$ cat src/rtl/int_arb_pkg.sv
// Shared types and defaults for the interrupt arbiter.
package int_arb_pkg;

  typedef enum logic [1:0] {
    IDLE     = 2'd0,
    PEND     = 2'd1,
    ACK      = 2'd2,
    WAIT_CLR = 2'd3
  } state_t;

  localparam logic [31:0] DEFAULT_VEC_BASE    = 32'h0000_0010;
  localparam int          DEFAULT_CLR_TIMEOUT = 16;

endpackage

$ cat src/rtl/int_arb_prio_pick.sv
// Combinational priority picker: first set bit of eligible, searching upward
// from start and wrapping at NUM_SRC.
module int_arb_prio_pick #(
  parameter int NUM_SRC = 4,
  parameter int IW      = $clog2(NUM_SRC)
) (
  input  logic [NUM_SRC-1:0] eligible,
  input  logic [IW-1:0]      start,
  output logic               found,
  output logic [IW-1:0]      index
);

  int j;

  always_comb begin
    found = 1'b0;
    index = '0;
    j     = 0;
    for (int i = 0; i < NUM_SRC; i++) begin
      j = int'(start) + i;
      if (j >= NUM_SRC) j = j - NUM_SRC;
      if (!found && eligible[j]) begin
        found = 1'b1;
        index = IW'(j);
      end
    end
  end

endmodule

$ cat src/rtl/interrupt_arbiter.sv
// Interrupt arbiter: masks and prioritises level irqs, handshakes with the core.
// Define INT_ARB_ROUND_ROBIN_EN for rotating priority; default is fixed (lowest index).
module interrupt_arbiter
  import int_arb_pkg::*;
#(
  parameter int          NUM_SRC     = 4,
  parameter logic [31:0] VEC_BASE    = DEFAULT_VEC_BASE,
  parameter int          CLR_TIMEOUT = DEFAULT_CLR_TIMEOUT
) (
  input  logic               clk,
  input  logic               rst,
  input  logic [NUM_SRC-1:0] irq,
  input  logic               ie,
  input  logic               int_ack,
  input  logic               mask_wr,
  input  logic [NUM_SRC-1:0] mask_din,
  output logic               int_req,
  output logic [NUM_SRC-1:0] ack_out,
  output logic               vec_valid,
  output logic [31:0]        vec,
  output logic [NUM_SRC-1:0] mask_q,
  output logic               err
);

  localparam int IW = $clog2(NUM_SRC);
  localparam int TW = $clog2(CLR_TIMEOUT + 1);

  state_t             state, state_n;
  logic [IW-1:0]      winner, winner_n;
  logic [IW-1:0]      rr_ptr, rr_ptr_n;
  logic [TW-1:0]      timer, timer_n;
  logic               int_req_n, vec_valid_n, err_n;
  logic [NUM_SRC-1:0] ack_out_n;
  logic [31:0]        vec_n;
  logic [NUM_SRC-1:0] eligible;
  logic               pick_found;
  logic [IW-1:0]      pick_index;

  assign eligible = irq & mask_q;

  // Without rotation rr_ptr never leaves 0, so the picker is plain fixed priority.
  int_arb_prio_pick #(
    .NUM_SRC (NUM_SRC),
    .IW      (IW)
  ) u_pick (
    .eligible (eligible),
    .start    (rr_ptr),
    .found    (pick_found),
    .index    (pick_index)
  );

  always_ff @(posedge clk) begin
    if (rst) begin
      state     <= IDLE;
      winner    <= '0;
      rr_ptr    <= '0;
      timer     <= '0;
      int_req   <= 1'b0;
      ack_out   <= '0;
      vec_valid <= 1'b0;
      vec       <= '0;
      err       <= 1'b0;
      mask_q    <= '1;
    end else begin
      state     <= state_n;
      winner    <= winner_n;
      rr_ptr    <= rr_ptr_n;
      timer     <= timer_n;
      int_req   <= int_req_n;
      ack_out   <= ack_out_n;
      vec_valid <= vec_valid_n;
      vec       <= vec_n;
      err       <= err_n;
      if (mask_wr) mask_q <= mask_din;
    end
  end

  always_comb begin
    state_n     = state;
    winner_n    = winner;
    rr_ptr_n    = rr_ptr;
    timer_n     = timer;
    int_req_n   = int_req;
    ack_out_n   = ack_out;
    vec_valid_n = vec_valid;
    vec_n       = vec;
    err_n       = err;

    unique case (state)
      IDLE: begin
        if (ie && pick_found) begin
          winner_n  = pick_index;
          int_req_n = 1'b1;
          state_n   = PEND;
        end
      end
      // An acknowledge already on its way beats a withdrawn or masked request.
      PEND: begin
        if (int_ack) begin
          int_req_n   = 1'b0;
          ack_out_n   = {{(NUM_SRC-1){1'b0}}, 1'b1} << winner;
          vec_valid_n = 1'b1;
          vec_n       = VEC_BASE + 32'(winner);
          state_n     = ACK;
`ifdef INT_ARB_ROUND_ROBIN_EN
          rr_ptr_n    = (winner == IW'(NUM_SRC - 1)) ? '0 : winner + IW'(1);
`endif
        end else if (!ie || !eligible[winner]) begin
          int_req_n = 1'b0;
          state_n   = IDLE;
        end
      end
      ACK: begin
        if (!int_ack) begin
          ack_out_n   = '0;
          vec_valid_n = 1'b0;
          vec_n       = '0;
          timer_n     = '0;
          state_n     = WAIT_CLR;
        end
      end
      WAIT_CLR: begin
        if (!irq[winner]) begin
          state_n = IDLE;
        end else if (timer == TW'(CLR_TIMEOUT - 1)) begin
          err_n   = 1'b1;
          state_n = IDLE;
        end else begin
          timer_n = timer + TW'(1);
        end
      end
      default: state_n = IDLE;
    endcase
  end

endmodule

$ cat config.mk
export PLATFORM = ihp-sg13g2
export DESIGN_NAME = interrupt_arbiter
export DESIGN_NICKNAME = d
export VERILOG_FILES = /design/src/rtl/int_arb_pkg.sv /design/src/rtl/int_arb_prio_pick.sv /design/src/rtl/interrupt_arbiter.sv
export SDC_FILE = /design/constraint.sdc
export NUM_CORES = 1
export LEC_CHECK = 0
export BUFFER_PORTS_ARGS = -buffer_cell sg13g2_buf_2
export CORE_MARGIN = 25
export CORE_UTILIZATION = 40
export CTS_BUF_LIST = sg13g2_buf_8
export DETAILED_ROUTE_END_ITERATION = 8
export HOLD_SLACK_MARGIN = 0.05
export PLACE_DENSITY_LB_ADDON = 0.1
export SLEW_MARGIN = 20
export SYNTH_ARGS = -nofsm -noshare
export SYNTH_HDL_FRONTEND = slang
export SYNTH_SLANG_ARGS = --single-unit
$ cat constraint.sdc
create_clock -name clk -period 2.8 [get_ports clk]
set_input_delay 0.28 -clock clk [delete_from_list [all_inputs] [get_ports clk]]
set_output_delay 0.28 -clock clk [all_outputs]
set_load 0.02 [all_outputs]
# Yosys cells after proc, flatten, opt, wreduce, memory -nomap -nowiden
# Cells that the tools add are included.
[totals]
word_cells = 80
input_bits = 13
out_inout_bits = 43
reg_bits = 52
[classes]
reduce_logical = 20
n_shift = 1
muxes = 35
bitwise_logic = 1
n_eq_ne = 11
addsub = 2
order_cmp = 1
[op_table]
columns = ["cell", "n"]
rows = [
  ["32-bit two-way mux", 2],
  ["32-bit case mux with 2 select lines", 1],
  ["2-bit two-way mux", 8],
  ["5-bit two-way mux", 3],
  ["1-bit two-way mux", 12],
  ["2-bit inequality test, second input constant", 5],
  ["5-bit case mux with 2 select lines", 1],
  ["3-bit AND reduction", 3],
  ["4-bit two-way mux", 2],
  ["2-bit case mux with 4 select lines", 1],
  ["4-bit case mux with 2 select lines", 1],
  ["4-bit AND reduction", 2],
  ["5-bit by 2-bit adder with 6-bit output, first input constant", 1],
  ["3-bit inequality test, second input constant", 2],
  ["2-bit nonzero test", 3],
  ["5-bit by 1-bit adder with 5-bit output, second input constant", 1],
  ["5-bit by 4-bit equality test with 1-bit output, second input constant", 1],
  ["1-bit logical NOT", 5],
  ["4-bit AND", 1],
  ["1-bit binary-select mux with 2-bit select", 2],
  ["2-bit equality test, second input constant", 2],
  ["1-bit logical AND", 4],
  ["1-bit case mux with 2 select lines", 2],
  ["1-bit by 2-bit left shift with 4-bit output, first input constant", 1],
  ["other kinds (5)", 5],
]

# Longest topological paths before layout
# Gate-level depths: netlist of run 1.
[depth]
depth_word = 14
mapped_depth = 6
depth_no_buf = 5

# By module
# A second synthesis of run 1 with hierarchy kept.
[hier_totals]
hier_cells = 180
area_unflattened_um2 = 2523.6
[modules_own_cells]
columns = ["mod", "area_each_um2", "seq_area_each_um2", "cells_per_inst", "n_inst"]
rows = [
  ["interrupt_arbiter", 2387.6, 1077.8, 166, 1],
  ["int_arb_prio_pick", 136.1, 0.0, 14, 1],
]

# Least setup slack after synthesis of run 1
# Ideal clock, no wire load.
[synth_path]
path_type = "reg2reg"
startpoint = "reg state[0]"
endpoint = "reg timer[0]"
required_ns = 2.675
setup_ns = 0.125
arrival_ns = 0.883
path_buffers = 1
setup_slack_ns = 1.792
period_less_slack_ns = 1.008
path_stages_with_launch = 7
cell_sequence = "dfrbpq_1 > and2_1 > buf_8 > nand3_1 > a21o_2 > or2_1 > a21oi_2"
[synth_between]
elab_chain_cells = 3
elab_cells_between_ends = 8
classes_between = "eq/ne: 5; mux: 1; reduce/logical: 2"
[synth_lines]
columns = ["element", "line", "rtl"]
rows = [
  ["from (decl)", "interrupt_arbiter.sv:28", "state_t state, state_n;"],
  ["from (signal assigned)", "interrupt_arbiter.sv:65", "state <= state_n;"],
  ["2-bit equality test", "interrupt_arbiter.sv:89", "unique case (state)"],
  ["2-bit inequality test (no source line) or 2-bit nonzero test (tied branches)", "--", ""],
  ["4-bit AND reduction (no source line)", "--", ""],
  ["to (signal assigned)", "interrupt_arbiter.sv:68", "timer <= timer_n;"],
  ["to (decl)", "interrupt_arbiter.sv:31", "logic [TW-1:0] timer, timer_n;"],
]
# Parallel ways exist; a longest one is shown, timed or not.
# A chain may end at the register's enable or synchronous reset.

# Final worst setup path of run 1
# Same ends and word-level chain as after synthesis.

==> reports/metrics.yaml, run 1 <==
placement:
  place_ws_ns: 1.69
  globalplace.congestion: 0.519
  dp_hpwl_mm: 4.10
  io_buffers: 26
  dp.cells: 204
logic_synthesis:
  netlist_instances: 160
  ys_ff_latch: 22
  ys_dominant_reg_cell: "dfrbpq_1"
  yosysTopAreaCell: "dfrbpq_1"
  synth_xor_area_frac: 0
  yosysMostFrequentCell: "buf_1"
  yosysWarnings: 1
  synth-simple-area-share: 0.205
  yosys-top-cells-count: "buf_1, dfrbpq_1, a21oi_1, nand2_1, nor2_1"
  avgSynthCellArea_sq_um: 14.6
  netlist_top_cells_area: "dfrbpq_1, buf_1, a21oi_1"
  synth_comb_area_leader: "simple AND/OR/NAND/NOR gates"
  synth-compound-area-share: 0.152
  synth_top_area_frac: 0.460
  syn_area_sq_um: 2340
  synthMuxAreaShare: 0.0411
  synth_cell_types: 27
  seq_area_frac_synth: 0.460
clock_tree:
  clkLatencyLatePin_ns: 0.14
  clk_pin_slew_worst_paths_ns: 0.03
  cts.sinks: 22
  ctsResizeCount: 0
  numCtsBuffers: 5
  ctsRootBufferMaster: "buf_8"
  cts_hold_buf: 0
  cts_max_level: 2
  cts_setup_buffers: 0
  cts_tree: "built"
  clock_tree.buffer_depth: 2
die:
  die_h_microns: 127
  rows: 19
  tap_cells: 0
  start_util: 0.430
  die_w_microns: 127
  coreArea_sq_um: 5450
  dieArea_sq_um: 16000
  io_pins: 56
layout:
  drive_above_1_share: 0.171
  instances_no_fill: 211
  nFillCells: 320
  n_antenna_cell: 0
  multi_input_area_sq_um: 931
  layout.nets: 224
  post-route-util: 0.515
  seqCellArea_sq_um: 1080
  syn_to_final_growth_pct: 19.7
worst_setup_path:
  setup.worst_path.end_class: "register"
  critPathMaxFanout: 8
  crit_arrival_ns: 1.12
  path_cells: "and2_1, nand3_1, a21o_2, or2_1, a21oi_2"
  cp_slowest_cell: "dfrbpq_1"
  rr_worst_depth: 5
  crit_required_ns: 2.82
  cp_slowest_stage_delay_ns: 0.24
  start_kind: "register"
  crit_type: "reg2reg"
timing:
  drv_fanout: 0
  period_minus_slack_ns: 1.11
  worst_clock_skew_ns: 0.000817
  max_freq_mhz: 903
  fin_crit_sh: 0.395
  hold_violations: 0
  setup_viol: 0
  worstMarginPinSlew_ns: 0.263
  drv_slew: 0
  slew_headroom: 0.895
  setup_slack_ns: 1.69
  totalNegativeSetupSlack_ns: 0
  rsz0062_at_grt: "no"
drt:
  drtIter0Drc: 60
  routedWlPerCell_microns: 22.6
  dr_wl_metal3_mm: 2.35
  wirelength_mm: 4.77
  metal2Wirelength_mm: 2.37
  drc_errors: 0
  ant_nets: 0
  dr_wl_metal4_microns: 49
  vias: 1026
  top_layer: "Metal4"
  vias_per_cell: 4.86
  drtPass1Iterations: 4
power:
  comb_power_share: 0.113
  power.net_switching_uw: 145
  swShare: 0.194
  powerDensity_nw_per_um2: 266
  clkPwrFrac: 0.288
  p_int_uw: 601
  cellLeakagePower_uw: 0.176
  vdd_drop_max_v: 0.00272
  pwr-share-seq: 0.599
run_status:
  status: "finished clean"
global_routing:
  grt_pass1_vias: 1098
  grt_pass1_wl_mm: 7.32
  antenna_found_initial: 0
  overflow: 0
  grt_max_degree: 9
  track_usage: 0.0420
worst_hold_path:
  hold-path-cell-count: 2
  min_path_type: "reg2reg"
run:
  cap_violations: 0
cell type report:
class,instances,area share
sequential,22,0.384
multi-input combinational,95,0.332
tie,51,0.132
timing repair buffer,29,0.0919
clock buffer,5,0.0421
inverter,7,0.0136
clock inverter,2,0.00388
power groups by stage:
| stage | Combinational (uW) | Sequential, uW | Clock, uW |
|---|---|---|---|
| CTS | 81.6 | 447 | 222 |
| detailed placement | 81.5 | 451 | 0 |
| global placement | 80.9 | 450 | 0 |
| global route | 94.2 | 449 | 237 |
| floorplan | 65.1 | 453 | 0 |
| finish | 84.3 | 447 | 215 |
layout by cell type, fill, tap and decap left out, drive strengths merged, types with 9 or more instances in the layout:
master  Yosys  routed
a21oi      14      14
nand2      14      14
inv         7       9
tielo       1      29
a22oi       9       9
nor2       13      13
dfrbpq     22      22
tiehi       1      22
buf        34      34
nand3       9       9
sequential cells by signal (all words and copies together), names as in the netlist:
name and count:
ack_out 4, err 1, int_req 1, mask_q 4, state 2, timer 5, vec 3, winner 2
stage by stage:
| stage | hold slack [ns] | total power, uW | cell area, sq um |
|---|---|---|---|
| after floorplan | 0.249 | 518 | 2700 |
| after global placement | 0.268 | 531 | 2670 |
| after detailed placement | 0.268 | 532 | 2670 |
| after CTS | 0.276 | 750 | 2800 |
| after global routing | 0.295 | 779 | 2800 |
| final | 0.271 | 746 | 2800 |
final timing paths:
check	from	end	slack, ns
max	state[0]	timer[0]	1.69
min	timer[4]	timer[4]	0.27
max reg2reg	state[0]	timer[0]	1.69
min reg2reg	timer[4]	timer[4]	0.27
critical path, delay by kind of cell (launching register included):
kind | cells | cell delay [ns]
compound gates | 2 | 0.26
flops | 1 | 0.24
simple gates | 3 | 0.47
cells by family (layout without fill, tap and decap cells):
family,count (synthesis),count (layout)
muxes,4,4
buffers and inverters,41,43
other,2,51
AOI/OAI and AO/OA,34,34
DFF,22,22
and+or+nand+nor,57,57
routing by layer:
metal   up-vias  track usage
Metal2      431       0.0962
Metal3       16       0.0741
Metal4        0            0
Metal5        -            0
Metal1      579            -
No activity file was read; power rests on OpenSTA's default activity.
==> run 2: changes to the inputs <==
==> constraint.sdc (replaced) <==
create_clock -name clk -period 1.1 [get_ports clk]
set_input_delay 0.11 -clock clk [delete_from_list [all_inputs] [get_ports clk]]
set_output_delay 0.11 -clock clk [all_outputs]
set_load 0.02 [all_outputs]
==> reports/metrics.yaml, run 2 (synthesis gave the netlist of run 1 again) <==
timing:
  max_freq_mhz: 968
  drv_slew: 0
  worstMarginPinSlew_ns: 0.233
  fin_crit_sh: 0.939
  setup_viol: 0
  rsz0062_at_grt: "no"
  hold_violations: 0
  worst_clock_skew_ns: 0.000828
  totalNegativeSetupSlack_ns: 0
  slew_headroom: 0.907
  period_minus_slack_ns: 1.03
  drv_fanout: 0
global_routing:
  grt_max_degree: 9
  overflow: 0
  track_usage: 0.0430
  grt_pass1_vias: 1127
  antenna_found_initial: 0
  grt_pass1_wl_mm: 7.34
drt:
  vias_per_cell: 4.83
  drtPass1Iterations: 4
  drc_errors: 0
  drtIter0Drc: 55
  wirelength_mm: 4.73
  vias: 1048
  ant_nets: 0
  routedWlPerCell_microns: 21.8
worst_hold_path:
  min_path_type: "in2reg"
  hold_start: "rst"
  min_to: "timer[1]"
  hold-path-cell-count: 2
worst_setup_path:
  path_cells: "and2_1, nand3_1, a21o_2, or2_1, a21oi_2"
  crit_required_ns: 1.12
  regToRegEndpoint: "timer[0]"
  critPathMaxFanout: 8
  start_kind: "register"
  reg2reg_from: "state[0]"
  ff2ff_setup_slack_ns: 0.07
  cp_slowest_stage_delay_ns: 0.25
  rr_worst_depth: 5
  crit_arrival_ns: 1.05
  crit_type: "reg2reg"
  cp_slowest_cell: "dfrbpq_1"
  setup.worst_path.end_class: "register"
layout:
  layout.nets: 230
  syn_to_final_growth_pct: 21.6
  post-route-util: 0.523
  drive_above_1_share: 0.171
  mostFrequentLayoutCell: "tielo"
  largest-register: "timer"
  nFillCells: 330
  final_cell_mix: "tielo, buf_2, tiehi, dfrbpq_1"
  n_antenna_cell: 0
  largestRegisters: "timer: 5 flops, ack_out: 4 flops, mask_q: 4 flops"
  largest_register_ffs: 5
power:
  swShare: 0.189
  comb_power_share: 0.115
  power.net_switching_uw: 357
  vdd_drop_max_v: 0.00408
  powerDensity_nw_per_um2: 663
  p_int_uw: 1530
  clkPwrFrac: 0.282
  pwr-share-seq: 0.603
  power_uw: 1890
  cellLeakagePower_uw: 0.173
die:
  rows: 19
  die_h_microns: 127
  die_w_microns: 127
  tap_cells: 0
  dieArea_sq_um: 16000
  start_util: 0.430
  io_pins: 56
  coreArea_sq_um: 5450
clock_tree:
  clk_pin_slew_worst_paths_ns: 0.03
  cts.sinks: 22
  cts_max_level: 2
  clock_tree.buffer_depth: 2
  ctsRootBufferMaster: "buf_8"
  cts_tree: "built"
  numCtsBuffers: 5
  clkLatencyLatePin_ns: 0.14
placement:
  io_buffers: 26
  dp_hpwl_mm: 4.03
  globalplace.congestion: 0.517
run:
  cap_violations: 0
run_status:
  status: "finished clean"
run 2: layer usage:
metal | wire [microns] | part of all wire | global-route usage
Metal5 | 0 | 0 | 0
Metal4 | 89 | 0.019 | 0
Metal3 | 2370 | 0.50 | 0.0754
Metal2 | 2270 | 0.48 | 0.0988
run 2: area by class of cell:
class | count | area (sq um) | area share
flip-flops and latches | 22 | 1080 | 0.379
multi-input cells | 95 | 931 | 0.327
tie cells | 51 | 370 | 0.130
repair buffers | 35 | 301 | 0.106
clock buffers | 5 | 118 | 0.0414
inverters | 7 | 38.1 | 0.0134
clock inverters | 2 | 10.9 | 0.00382
run 2: timing repair:
item                       4_1_cts  5_1_grt
setup endpoints to repair        0        4
hold endpoints to repair         0        0
gates resized for setup          0        1
setup buffers                    0        1
hold buffers                     0        0
run 2: critical path: cells and delay by family (launching register included):
kind | cells | cell delay [ns]
DFF | 1 | 0.25
and+or+nand+nor | 3 | 0.39
AOI/OAI and AO/OA | 2 | 0.27
run 2: power by group through the flow:
stage	Sequential, uW	Combinational, uW	Clock [uW]
after floorplan	1150	166	0
after global placement	1150	209	0
after detailed placement	1150	210	0
after CTS	1140	210	553
after global routing	1140	242	590
final	1140	218	533
run 2: through the flow:
stage	std cells	setup WS [ns]	hold WS, ns	instance area (sq um)
after detailed placement	209	0.0509	0.253	2710
after floorplan	209	0.0921	0.166	2700
after global placement	209	0.0796	0.251	2710
final	217	0.0670	0.106	2850
after CTS	216	0.0410	0.101	2840
after global routing	217	0.00267	0.106	2850
run 2: worst max-delay path by stage:
| stage | startpoint | to | slack, ns | depth (start not counted) |
|---|---|---|---|---|
| 2_1_floorplan | state[0] | timer[0] | 0.09 | 6 |
| 3_3_place_gp | winner[0] | timer[2] | 0.08 | 5 |
| 3_5_place_dp | winner[0] | timer[2] | 0.05 | 5 |
| 4_1_cts | winner[0] | timer[2] | 0.04 | 5 |
| 5_1_grt | state[0] | timer[0] | 0.003 | 5 |
| 6_report | state[0] | timer[0] | 0.07 | 5 |
==> run 3: changes to the inputs <==
--- a/config.mk
+++ b/config.mk
@@ -11,7 +11,7 @@
 export CTS_BUF_LIST = sg13g2_buf_8
 export DETAILED_ROUTE_END_ITERATION = 8
 export HOLD_SLACK_MARGIN = 0.05
-export PLACE_DENSITY_LB_ADDON = 0.1
+export PLACE_DENSITY = 0.67
 export SLEW_MARGIN = 20
 export SYNTH_ARGS = -nofsm -noshare
 export SYNTH_HDL_FRONTEND = slang
==> reports/metrics.yaml, run 3 (synthesis gave the netlist of run 1 again) <==
power:
  pwr-share-seq: 0.599
  power_uw: 1900
  comb_power_share: 0.116
  cellLeakagePower_uw: 0.174
  clkPwrFrac: 0.286
  p_int_uw: 1530
  swShare: 0.194
  vdd_drop_max_v: 0.00593
  power.net_switching_uw: 368
  powerDensity_nw_per_um2: 668
timing:
  hold_violations: 0
  drv_fanout: 0
  worstMarginPinSlew_ns: 0.248
  totalNegativeSetupSlack_ns: 0
  setup_slack_ns: 0.0833
  max_freq_mhz: 984
  rsz0062_at_grt: "yes"
  fin_hold_ws_ns: 0.136
  drv_slew: 0
  worst_clock_skew_ns: 0.00106
  slew_headroom: 0.901
  fin_crit_sh: 0.924
  period_minus_slack_ns: 1.02
  setup_viol: 0
die:
  tap_cells: 0
  start_util: 0.430
  rows: 19
  die_w_microns: 127
  io_pins: 56
  dieArea_sq_um: 16000
  die_h_microns: 127
  coreArea_sq_um: 5450
clock_tree:
  cts.sinks: 22
  numCtsBuffers: 5
  ctsRootBufferMaster: "buf_8"
  cts_max_level: 2
  clk_pin_slew_worst_paths_ns: 0.03
  cts_tree: "built"
  clkLatencyLatePin_ns: 0.14
  clock_tree.buffer_depth: 2
  cts_setup_buffers: 0
layout:
  mostFrequentLayoutCell: "tielo"
  final_cell_mix: "tielo, buf_2, tiehi, dfrbpq_1"
  drive_above_1_share: 0.181
  multi_input_area_sq_um: 938
  nFillCells: 317
  syn_to_final_growth_pct: 21.4
  layout.nets: 228
  largest_register_ffs: 5
  n_antenna_cell: 0
  largest-register: "timer"
  seqCellArea_sq_um: 1080
  largestRegisters: "timer: 5 flops, ack_out: 4 flops, mask_q: 4 flops"
worst_setup_path:
  crit_type: "reg2reg"
  start_kind: "register"
  setup.worst_path.end_class: "register"
  crit_required_ns: 1.12
  crit_arrival_ns: 1.04
  critPathMaxFanout: 7
drt:
  ant_nets: 0
  vias: 1107
  drc_errors: 0
  drtPass1Iterations: 4
  wirelength_mm: 4.89
  vias_per_cell: 5.15
  drtIter0Drc: 49
  routedWlPerCell_microns: 22.7
placement:
  place_ws_ns: 0.0611
  dp_hpwl_mm: 4.16
  io_buffers: 26
  globalplace.congestion: 0.521
global_routing:
  grt_max_degree: 9
  track_usage: 0.0434
  overflow: 0
  antenna_found_initial: 0
  grt_pass1_wl_mm: 7.40
  grt_pass1_vias: 1139
run_status:
  status: "finished clean"
run:
  cap_violations: 0
worst_hold_path:
  min_path_type: "in2reg"
## run 3: cell count changes in the layout (fill, tap and decap cells not counted)
cell    delta
nor3_2     +1
buf_1      -3
buf_2      +1
nor3_1     -1
## run 3: worst paths after layout
| kind | from | to | slack (ns) | cells after the start |
|---|---|---|---|---|
| max | state[1] | timer[0] | 0.08 | 5 |
| min | rst | timer[0] | 0.14 | 2 |
| max reg2reg | state[1] | timer[0] | 0.08 | 5 |
| min reg2reg | timer[4] | timer[4] | 0.28 | 2 |
## run 3: power by group through the flow
stage          Clock, uW  Sequential (uW)  Combinational (uW)
3_5_place_dp           0             1150                 211
3_3_place_gp           0             1140                 209
5_1_grt              595             1140                 246
2_1_floorplan          0             1150                 166
4_1_cts              558             1140                 212
6_report             543             1140                 220
## run 3: timing repair
item / 4_1_cts / 5_1_grt
gates resized for setup: 0 / 3
hold buffers: 0 / 0
endpoints found under the setup margin: 0 / 4
## run 3: per-stage QoR
stage | instance area [sq um] | std cells | util
2_1_floorplan | 2700 | 209 | -
3_3_place_gp | 2700 | 208 | 0.496
3_5_place_dp | 2700 | 208 | 0.496
4_1_cts | 2830 | 215 | 0.520
5_1_grt | 2840 | 215 | 0.522
6_report | 2840 | 215 | 0.522
## run 3: per-layer routing
metal   global-route usage  share of wire  up-vias  wire, microns
Metal5                   0              0        -              0
Metal4                   0          0.014        0             70
Metal3              0.0707           0.46       22           2260
Metal2               0.107           0.52      497           2560
Metal1                   -              -      588              -
## run 3: cell type report
type / count / area share
Clock buffer: 5 / 0.0415
Clock inverter: 2 / 0.00383
Inverter: 7 / 0.0134
Multi-Input combinational cell: 95 / 0.330
Sequential cell: 22 / 0.380
Tie cell: 51 / 0.130
Timing Repair Buffer: 33 / 0.101
## run 3: worst max-delay path, stage by stage, from the launching register on
cell,delay [ns]
dfrbpq_1,0.24
and2_1,0.14
nand3_1,0.13
a21o_2,0.21
or2_1,0.12
a21oi_2,0.06
